==> config.mk <==
export PLATFORM = asap7
export DESIGN_NAME = cache_arbiter
export DESIGN_NICKNAME = d
export VERILOG_FILES = /design/src/rtl/cache_arbiter_pkg.sv /design/src/rtl/cache_arbiter_fsm.sv /design/src/rtl/cache_arbiter.sv
export SDC_FILE = /design/constraint.sdc
export NUM_CORES = 1
export LEC_CHECK = 0
export BUFFER_PORTS_ARGS = -buffer_cell BUFx4_ASAP7_75t_R
export CORE_AREA = 1 1 46.1 46.3
export CORNER = TC
export CTS_CLUSTER_SIZE = 8
export DETAILED_ROUTE_END_ITERATION = 16
export DIE_AREA = 0 0 47.1 47.3
export SYNTH_ARGS = -nofsm -noshare
export SYNTH_HDL_FRONTEND = slang
export SYNTH_SLANG_ARGS = --single-unit
==> constraint.sdc <==
# times in ps, capacitances in fF
create_clock -name clk -period 554 [get_ports clk]
set_input_delay 83.1 -clock clk [delete_from_list [all_inputs] [get_ports clk]]
set_output_delay 83.1 -clock clk [all_outputs]
set_load 2 [all_outputs]
==> src/rtl/cache_arbiter_pkg.sv <==
// Shared types for the cache_arbiter slice: FSM states, requester ids, width defaults.
// The ARB_ROUND_ROBIN_EN macro (used by the FSM) selects round-robin tie breaking.
package arbiter_types;

  localparam int unsigned ADDR_WIDTH_DEFAULT = 32;
  localparam int unsigned LINE_WIDTH_DEFAULT = 256;

  typedef enum logic [1:0] {
    IDLE    = 2'd0,
    SERVE_I = 2'd1,
    SERVE_D = 2'd2,
    RELEASE = 2'd3
  } arb_state_t;

  typedef enum logic {
    REQ_I = 1'b0,
    REQ_D = 1'b1
  } arb_req_t;

endpackage

==> src/rtl/cache_arbiter_fsm.sv <==
// Grant FSM for cache_arbiter: state register, grant decision and, when
// ARB_ROUND_ROBIN_EN is defined, the last_grant register used to break ties.
import arbiter_types::*;

module arbiter_fsm (
  input  logic       clk,
  input  logic       rst,
  input  logic       i_req,
  input  logic       d_req,
  input  logic       pmem_resp,
  output arb_state_t state,
  output logic       grant,
  output arb_req_t   grant_sel
);

  arb_state_t state_q, state_d;
  arb_req_t   sel;

`ifdef ARB_ROUND_ROBIN_EN
  arb_req_t last_grant_q, last_grant_d;

  // On a tie the requester that did not win last time goes first.
  always_comb begin
    if (i_req && d_req) sel = (last_grant_q == REQ_D) ? REQ_I : REQ_D;
    else if (d_req)     sel = REQ_D;
    else                sel = REQ_I;
  end

  always_comb begin
    last_grant_d = last_grant_q;
    if (grant) last_grant_d = grant_sel;
  end

  always_ff @(posedge clk) begin
    if (rst) last_grant_q <= REQ_I;
    else     last_grant_q <= last_grant_d;
  end
`else
  always_comb begin
    sel = d_req ? REQ_D : REQ_I;
  end
`endif

  always_comb begin
    state_d   = state_q;
    grant     = 1'b0;
    grant_sel = REQ_I;
    case (state_q)
      IDLE: begin
        if (i_req || d_req) begin
          grant     = 1'b1;
          grant_sel = sel;
          state_d   = (sel == REQ_D) ? SERVE_D : SERVE_I;
        end
      end
      SERVE_I, SERVE_D: begin
        if (pmem_resp) state_d = RELEASE;
      end
      // Dead cycle: a request still high right after resp is stale, not new.
      RELEASE: state_d = IDLE;
      default: state_d = IDLE;
    endcase
  end

  always_ff @(posedge clk) begin
    if (rst) state_q <= IDLE;
    else     state_q <= state_d;
  end

  assign state = state_q;

endmodule

==> src/rtl/cache_arbiter.sv <==
// Shares one cacheline memory port between the I-cache and D-cache miss paths.
// Define ARB_ROUND_ROBIN_EN for round-robin tie breaking instead of D-over-I priority.
import arbiter_types::*;

module cache_arbiter #(
  parameter int unsigned ADDR_WIDTH = ADDR_WIDTH_DEFAULT,
  parameter int unsigned LINE_WIDTH = LINE_WIDTH_DEFAULT
) (
  input  logic                  clk,
  input  logic                  rst,
  input  logic                  i_pmem_read,
  input  logic [ADDR_WIDTH-1:0] i_pmem_address,
  output logic [LINE_WIDTH-1:0] i_pmem_rdata,
  output logic                  i_pmem_resp,
  input  logic                  d_pmem_read,
  input  logic                  d_pmem_write,
  input  logic [ADDR_WIDTH-1:0] d_pmem_address,
  input  logic [LINE_WIDTH-1:0] d_pmem_wdata,
  output logic [LINE_WIDTH-1:0] d_pmem_rdata,
  output logic                  d_pmem_resp,
  output logic                  pmem_read,
  output logic                  pmem_write,
  output logic [ADDR_WIDTH-1:0] pmem_address,
  output logic [LINE_WIDTH-1:0] pmem_wdata,
  input  logic [LINE_WIDTH-1:0] pmem_rdata,
  input  logic                  pmem_resp
);

  arb_state_t state;
  logic       grant;
  arb_req_t   grant_sel;

  logic [ADDR_WIDTH-1:0] addr_q, addr_d;
  logic [LINE_WIDTH-1:0] wdata_q, wdata_d;
  logic                  wr_q, wr_d;
  logic                  resp_ok;

  arbiter_fsm u_fsm (
    .clk       (clk),
    .rst       (rst),
    .i_req     (i_pmem_read),
    .d_req     (d_pmem_read | d_pmem_write),
    .pmem_resp (pmem_resp),
    .state     (state),
    .grant     (grant),
    .grant_sel (grant_sel)
  );

  // Write wins over read if a D request carries both (cache contract violation).
  always_comb begin
    addr_d  = addr_q;
    wdata_d = wdata_q;
    wr_d    = wr_q;
    if (grant) begin
      if (grant_sel == REQ_D) begin
        addr_d  = d_pmem_address;
        wdata_d = d_pmem_wdata;
        wr_d    = d_pmem_write;
      end else begin
        addr_d  = i_pmem_address;
        wr_d    = 1'b0;
      end
    end
  end

  always_ff @(posedge clk) begin
    if (rst) begin
      addr_q  <= '0;
      wdata_q <= '0;
      wr_q    <= 1'b0;
    end else begin
      addr_q  <= addr_d;
      wdata_q <= wdata_d;
      wr_q    <= wr_d;
    end
  end

  assign pmem_read    = (state == SERVE_I) || ((state == SERVE_D) && !wr_q);
  assign pmem_write   = (state == SERVE_D) && wr_q;
  assign pmem_address = addr_q;
  assign pmem_wdata   = wdata_q;

  // A transaction abandoned by reset must not complete, even on a coincident resp.
  assign resp_ok      = pmem_resp && !rst;
  assign i_pmem_resp  = (state == SERVE_I) && resp_ok;
  assign d_pmem_resp  = (state == SERVE_D) && resp_ok;
  assign i_pmem_rdata = i_pmem_resp ? pmem_rdata : '0;
  assign d_pmem_rdata = d_pmem_resp ? pmem_rdata : '0;

endmodule

==> results.toml, run 1 <==
[die]
die_area_sq_um = 2228
die_y_um = 47.30
pin_count = 1386
core_sq_um = 2031
start_util = 0.1084
die_x_um = 47.10
num_rows = 167

[status]
status = "finished, final reports clean"

[setup_path]
crit_type = "reg -> out"
r2r-start = "u_fsm.state[1]"
reg2reg_depth = 4
regToRegSetupSlack_ps = 184
worstPathRequired_ps = 471
crit_path_start_kind = "flip-flop"
endpoint_kind = "output pin"
timing.rr.end = "pmem_wdata[137]"
crit_chain = "INVx1, AND4x1, BUFx6f, BUFx6f, AND2x2, BUFx4"
cp_common_cell = "BUFx6f"
cp.arrival_ps = 446
critPathMaxFanout = 104
worst-path-buf-inv = 4
cpLargestDelayFamily = "buffers and inverters"
slowest_delay_ps = 70
crit_slowest_cell = "DFFHQNx1"

[layout]
synthToLayoutAreaGrowth_pct = 74.24
layout-drive-gt1-share = 0.7903
n_fill_cell = 8486
fin_util = 0.1890
nNetsFinal = 3736
antenna_cells = 0

[pwr]
switching_share = 0.2793
p_sw_uw = 811.8
irDropWorstVdd_uv = 2754
p_leak_uw = 0.4650
seq_power_share = 0.283
p_clk_frac = 0.368
combPwrFrac = 0.349
p_int_uw = 2094
cellPowerDensity_nw_per_um2 = 7574

[detailed_routing]
wl_um = 21890
via_per_inst = 6.766
ant_nets = 0
firstDrtPassIters = 4
num_vias = 24190
drt_first_iter_violations = 430
drc = 0
routedWlPerCell_um = 6.122

[cts]
cts_hold_buffers = 0
clock_sinks = 291
ctsResizeCount = 0
cts_buffers = 42
cts_max_path_buffers = 3
clk_pin_slew_ps = 11
postCtsSetupBuffers = 0
cts_max_level = 2
clock_latency_ps = 86
cts_root_buffer = "BUFx16f"
cts_tree = "built"

[grt]
grt_pass1_vias = 21850
use_m2 = 0.1714
grt_use_m4 = 0.1024
grt_usage = 0.1131
m3_usage = 0.1918
grt_overflow_total = 0
grt_first_pass_wirelength_um = 25890
busiest_layer = "M3"
grt_max_degree = 144

[hold_path]
min_path_type = "in -> reg"
hp-start = "rst"
holdPathStages = 2
hold_path_end = "pmem_address[26]"

[logic_synthesis]
synth-compound-area-share = 0.1822
synthTopCellsByArea = "DFFHQNx1 39%, AND2x2 20%, OA211x2 14%"
async_reset_ff_frac = 0
synth_comb_area_leader = "simple AND/OR/NAND/NOR gates"
ys_seq_area_frac = 0.3853
ys_warn_count = 1
synth_area_sq_um = 220.2
yosys_most_used_dff = "DFFHQNx1"
synthAdderAreaFrac = 0
netlist.area_leader.share = 0.3853
synth-simple-area-share = 0.3112
synth_most_common_cell = "AND2x2"
syn_nets = 2432
ys_ff_latch = 291
synth_largest_area_cell = "DFFHQNx1"
synth_cells = 1850
netlist-cell-type-count = 22
synthXorXnorAreaFrac = 0
ys_top_cells_by_count = "513 x AND2x2, 293 x INVx1, 291 x DFFHQNx1"
syn_area_per_cell_sq_um = 0.1190

[placement]
gp_congestion = 0.6543
port-buffer-count = 1385
dp.final_hpwl_um = 19900

[run]
cap_violations = 0

[sta]
finalHoldViolCount = 0
slew_viol_final = 0
setup_tns_ps = 0
slew_headroom = 0.3060
clock.fmax_ghz = 1.892
rsz0062_at_grt = "no"
finalCritPeriodShare = 0.9542
period_needed_ps = 528.6
setup_viol = 0
skew_ps = 6.892
tightest_slew_ps = 222.1
[worst register-to-register path: stages, from the launching register on]
cell and delay, ps:
DFFHQNx1 69, INVx1 32, OR3x1 64, BUFx10 54
OA211x2 141
[area by class of cell]
type / instances / area [sq um] / share of cell area
Multi-Input combinational cell: 1111 / 108.7 / 0.2832
Inverter: 294 / 12.92 / 0.03367
Timing Repair Buffer: 1414 / 145.7 / 0.3797
Sequential cell: 291 / 84.86 / 0.2211
Clock inverter: 3 / 1.064 / 0.002774
Clock buffer: 44 / 18.30 / 0.04769
Tap cell: 418 / 12.19 / 0.03177
[sequential cells by signal, summed over array words and instances (netlist names)]
| signal | cells |
|---|---|
| wr_q | 1 |
| pmem_wdata | 256 |
| u_fsm.state | 2 |
| pmem_address | 32 |
[worst max-delay path by stage]
stage,from,endpoint,slack [ps],depth (start not counted)
global placement,rst,i_pmem_rdata[193],111,7
finish,u_fsm.state[0],i_pmem_rdata[191],25,6
CTS,u_fsm.state[0],i_pmem_rdata[102],38,6
floorplan,rst,i_pmem_rdata[216],235,5
detailed placement,rst,i_pmem_rdata[102],105,7
global route,u_fsm.state[0],i_pmem_rdata[102],15,6
[stage by stage]
stage | power (uW) | area, sq um | worst slack (ps) | std cells | hold slack [ps]
after floorplan | 1403 | 220.2 | 235.3 | 1850 | 50.87
after global placement | 1860 | 363.5 | 110.8 | 3526 | 51.99
after detailed placement | 1862 | 363.5 | 104.9 | 3526 | 52.29
after CTS | 2934 | 382.8 | 37.91 | 3573 | 13.50
after global routing | 3000 | 383.7 | 14.90 | 3575 | 20.31
final | 2906 | 383.7 | 25.35 | 3575 | 24.52
[cell families after synthesis]
group	after synthesis
simple gates	782
buf+inv	448
compound gates	329
flops	291
[cell usage in the layout (no fill, tap or decap), types with 2 or more instances in the layout]
cell type	n
AND2x2	513
AND3x1	2
AND4x1	2
AO21x1	4
AOI221x1	2
BUFx16f	5
BUFx24	41
BUFx3	14
BUFx4	1385
BUFx6f	11
DFFHQNx1	291
INVx1	293
NAND2x1	3
OA211x2	260
OA21x2	2
OAI22x1	60
OR2x2	256
OR3x1	3
[layer usage]
metal / vias to the layer above / share of wire / routed length, um
M1: 8376 / - / -
M2: 12350 / 0.27 / 5910
M3: 2417 / 0.39 / 8447
M4: 992 / 0.18 / 3934
M5: 32 / 0.16 / 3469
M6: 20 / 0.00073 / 16
M7: - / 0.0048 / 106
[power by group through the flow]
stage	sequential, uW	combinational, uW	clock [uW]
floorplan	834	569	0
global placement	837	1020	0
detailed placement	837	1020	0
CTS	822	1030	1080
global route	826	1060	1110
finish	822	1010	1070
Power figures use the tool's default switching activity.
==> run 2, diff against run 1 <==
ABC_AREA = 1   (was not set)
CORE_AREA = 1 1 46.9 47.1   (was 1 1 46.1 46.3)
DIE_AREA = 0 0 47.9 48.1   (was 0 0 47.1 47.3)
==> run 2 against run 1 <==
Total power increased by 26%. Critical path depth increased by 1. Worst hold slack improved by 2.6 ps. Combinational power increased by 60%. Synthesized area increased by 8.1%. Sequential power increased by 21%. Final area increased by 5.2%. Critical path type unchanged. Critical endpoint is now d_pmem_rdata[62]. Highest routed layer unchanged.
==> results.toml, run 2 <==
[status]
status = "finished, final reports clean"

[die]
die_y_um = 48.10
core_sq_um = 2104
die_x_um = 47.90
pin_count = 1386
die_area_sq_um = 2304
num_rows = 170
start_util = 0.1132

[cts]
cts_max_path_buffers = 3
cts_tree = "built"
cts_hold_buffers = 0
cts_max_level = 2
clk_pin_slew_ps = 11
clock_sinks = 291
cts_buffers = 42
cts_root_buffer = "BUFx16f"
clock_latency_ps = 86

[pwr]
cellPowerDensity_nw_per_um2 = 9095
irDropWorstVdd_uv = 4078
finalPower_uw = 3672
p_leak_uw = 0.4723

[sta]
finalHoldViolCount = 0
rsz0062_at_grt = "no"
tightest_slew_ps = 300.4
fin_ws_ps = 24.97
slew_viol_final = 0
clock.fmax_ghz = 1.890
slew_headroom = 0.06134
finalCritPeriodShare = 0.9549
skew_ps = 9.161
setup_viol = 0
hold_slack_ps = 27.08
setup_tns_ps = 0
period_needed_ps = 529.0

[setup_path]
endpoint_kind = "output pin"
worstPathRequired_ps = 471
crit_type = "reg -> out"
cp.arrival_ps = 446
crit_path_start_kind = "flip-flop"
critical_path.startpoint = "u_fsm.state[0]"
r2r-start = "u_fsm.state[1]"
critPathMaxFanout = 71

[logic_synthesis]
synth_cells = 2152
ys_warn_count = 1
synthAdderAreaFrac = 0
syn_area_per_cell_sq_um = 0.1106
synth_comb_area_leader = "compound AO/OA/AOI/OAI gates"
netlist-cell-type-count = 19
synth_most_common_cell = "INVx1"
synthTopCellsByArea = "DFFHQNx1 36%, AND2x2 19%, AOI21x1 14%"
synth-simple-area-share = 0.1967
ys_seq_area_frac = 0.3564
synth_largest_area_cell = "DFFHQNx1"
synth_area_sq_um = 238.1
ys_ff_latch = 291
netlist.area_leader.share = 0.3564
yosys_most_used_dff = "DFFHQNx1"
synth-compound-area-share = 0.2895
async_reset_ff_frac = 0
ys_top_cells_by_count = "551 x INVx1, 513 x AND2x2, 293 x AOI21x1"
synthXorXnorAreaFrac = 0
syn_nets = 2734

[placement]
port-buffer-count = 1385
post-place-ws_ps = 87.96
dp.final_hpwl_um = 16930
place_inst = 3841
gp_congestion = 0.7179

[hold_path]
hp-start = "i_pmem_address[4]"
min_path_type = "in -> reg"

[detailed_routing]
firstDrtPassIters = 7
ant_nets = 0
num_vias = 24750
drt_first_iter_violations = 288
via_per_inst = 6.362
routedWlPerCell_um = 4.767
drc = 0
wl_um = 18550

[layout]
n_fill_cell = 8711
mostFrequentLayoutCell = "BUFx4"
synthToLayoutAreaGrowth_pct = 69.55
final_cell_mix = "1,384 x BUFx4, 550 x INVx1, 505 x AND2x2, 293 x AOI21x1, 289 x DFFHQNx1"
nNetsFinal = 4044
layout-drive-gt1-share = 0.6496
stdcell_count = 3891
antenna_cells = 0
largest_register_ffs = 256

[grt]
grt_overflow_total = 0
grt_max_degree = 98
grt_usage = 0.09295
grt_pass1_vias = 22730
grt_first_pass_wirelength_um = 23020

[run]
cap_violations = 0
run 2: cell types whose count changed in the layout (fill, tap and decap cells not counted), moves of 30 or more:
cell,change
OAI22x1,-30
OAI21x1,+34
OA21x2,+256
INVx1,+257
OR2x2,-256
AOI21x1,+293
OA211x2,-260
run 2: critical path, cell delays in order (launching register included):
cell      delay [ps]
DFFHQNx2          66
BUFx3             31
NAND2x1           30
NOR2x1            26
BUFx3             31
BUFx3             57
AND2x2            52
BUFx4             29
run 2: logic make-up (layout without fill, tap and decap cells):
kind of cell           count (synthesis)  after routing
and+or+nand+nor                      534            534
AOI/OAI and AO/OA                    616            616
DFF                                  291            291
buffers and inverters                711           2024
run 2: final timing paths:
check        slack [ps]                to  cells after the start
max                  25  d_pmem_rdata[62]                      7
max reg2reg         182  pmem_address[15]                      6
min reg2reg          68   pmem_wdata[131]                      2
min                  27   pmem_address[4]                      3
run 2: layout make-up:
cell class              count  area (sq um)  area share
multi-input cells        1150         116.3      0.2882
inverters                 552         24.19     0.05992
clock inverters             3         1.487    0.003684
clock buffers              44         18.11     0.04486
flip-flops and latches    291         84.88      0.2103
repair buffers           1425         146.3      0.3623
well taps                 426         12.42     0.03077
run 2: repair_timing:
action	in CTS	in global routing
setup buffers	0	3
pin swaps	0	1
endpoints found under the setup margin	38	90
gates resized for setup	1	12
run 2: per-layer routing:
metal / up-vias / wire length [um] / global-route usage
M1: 9013 / - / -
M2: 12460 / 5394 / 0.1521
M3: 2287 / 7368 / 0.1600
M4: 953 / 3067 / 0.07755
M5: 26 / 2647 / 0.07640
M6: 12 / 18 / 0.00007956
M7: - / 53 / 0.001912
run 2: power breakdown:
group	leakage, uW	switching (uW)	internal [uW]
clock	0.0309	309	747
combinational	0.375	862	760
sequential	0.0662	49.1	943
run 2: metrics by stage:
step,cell area (sq um),util
finish,403.7,0.1918
global route,403.7,0.1918
CTS,402.9,0.1915
detailed placement,383.2,0.1821
global placement,382.8,0.1819
floorplan,238.1,-
==> run 3, diff against run 2 <==
CORE_AREA = 0.5 0.5 46.4 46.6   (was 1 1 46.9 47.1)
DIE_AREA = 0 0 46.9 47.1   (was 0 0 47.9 48.1)
RECOVER_POWER = 50   (was not set)
==> run 3 against run 2 <==
Register-to-register slack worse by 140 ps. The run now ends with slew limit unresolved. Clock power hardly changed. Final area is 0.51% lower. Critical path depth stayed put. Sequential power hardly changed. Non-clock buffer count is 8 lower. Via count is 0.14% higher. First-iteration DRC count is 1.7% higher.
==> results.toml, run 3 (synthesis gave the netlist of run 2 again) <==
[placement]
post_dp_cell_area_sq_um = 382.6
gp_congestion = 0.7310
dp.final_hpwl_um = 16640
place_inst = 3836
port-buffer-count = 1385

[cts]
cts_max_path_buffers = 3
clock_latency_ps = 83
cts_root_buffer = "BUFx16f"
cts_max_level = 2
cts_buffers = 42
ctsResizeCount = 0
postCtsSetupBuffers = 0
clock_sinks = 291
cts_tree = "built"
cts_hold_buffers = 0
clk_pin_slew_ps = 11

[setup_path]
cpLargestDelayFamily = "buffers and inverters"
crit_chain = "INVx1, NAND2x1, NOR2x2, BUFx6f, BUFx6f, AND2x2, BUFx4"
crit_path_start_kind = "flip-flop"
cp.arrival_ps = 429
crit_type = "reg -> out"
worstPathRequired_ps = 471
slowest_delay_ps = 75
critPathMaxFanout = 36
cp_common_cell = "BUFx6f"
crit_slowest_cell = "DFFHQNx1"
endpoint_kind = "output pin"
regToRegSetupSlack_ps = 45
worst-path-buf-inv = 4

[status]
status = "finished, violations left"
violations = "slew limit"

[die]
num_rows = 170
start_util = 0.1132
die_area_sq_um = 2209
pin_count = 1386
die_x_um = 46.90
die_y_um = 47.10
core_sq_um = 2104

[grt]
grt_pass1_vias = 22780
grt_max_degree = 126
grt_usage = 0.09582
grt_first_pass_wirelength_um = 22590
grt_overflow_total = 0

[layout]
nNetsFinal = 4036
layout-drive-gt1-share = 0.6473
final_cell_mix = "1,384 x BUFx4, 551 x INVx1, 513 x AND2x2, 293 x AOI21x1, 291 x DFFHQNx1"
postLayoutCellArea_sq_um = 401.6
stdcell_count = 3882
synthToLayoutAreaGrowth_pct = 68.68
largest_register_ffs = 256
mostFrequentLayoutCell = "BUFx4"
antenna_cells = 0

[sta]
clock.fmax_ghz = 1.952
rsz0062_at_grt = "no"
skew_ps = 4.325
slew_viol_final = 315
slew_headroom = -0.3287
setup_viol = 0
period_needed_ps = 512.2
finalHoldViolCount = 0
tightest_slew_ps = 425.2
finalCritPeriodShare = 0.9246
setup_tns_ps = 0

[hold_path]
min_path_type = "in -> reg"

[detailed_routing]
num_vias = 24790
drc = 0
firstDrtPassIters = 4
drt_first_iter_violations = 293
routedWlPerCell_um = 4.709
wl_um = 18280
via_per_inst = 6.385
ant_nets = 0

[pwr]
irDropWorstVdd_uv = 4052
p_leak_uw = 0.4690
finalPower_uw = 3650
cellPowerDensity_nw_per_um2 = 9089

[run]
cap_violations = 0
==> run 3: worst paths after layout <==
| kind | start | to | cells after the start |
|---|---|---|---|
| worst max-delay path | u_fsm.state[0] | i_pmem_rdata[29] | 7 |
| worst min register to register | pmem_wdata[144] | pmem_wdata[144] | 2 |
| worst min-delay path | i_pmem_address[13] | pmem_address[13] | 3 |
| worst max register to register | u_fsm.state[0] | pmem_wdata[24] | 4 |
==> run 3: worst min-delay path, cell delays in order <==
cell and delay, ps:
BUFx4 22, OAI22x1 13, AOI21x1 10
==> run 3: power by group <==
part	switching, uW	internal (uW)	leakage [uW]
Sequential	50.0	942	0.0661
Clock	307	755	0.0311
Combinational	841	754	0.372
Total	1200	2450	0.469
==> run 3: stage by stage <==
step | utilization | hold slack, ps | worst slack [ps]
2_1_floorplan | - | 67.48 | 222.3
3_3_place_gp | 0.1818 | 67.41 | 92.87
3_5_place_dp | 0.1818 | 67.02 | 82.11
4_1_cts | 0.1912 | 16.88 | 8.174
5_1_grt | 0.1909 | 20.70 | 15.35
6_report | 0.1909 | 27.66 | 41.75
==> run 3: per-layer routing <==
layer  track usage  routed length, um  part of all wire
M2          0.1529               5208              0.28
M3          0.1703               7518              0.41
M4         0.08275               3115              0.17
M5         0.06980               2300              0.13
M6      0.00008437                  4           0.00022
M7        0.005723                134            0.0073
==> run 3: layout make-up <==
type                            count  area, sq um
Multi-Input combinational cell   1150        115.8
Clock buffer                       43        18.23
Fill cell                        8800         1703
Clock inverter                      3        1.487
Tap cell                          426        12.42
Inverter                          552        24.17
Timing Repair Buffer             1417        144.7
Sequential cell                   291        84.86
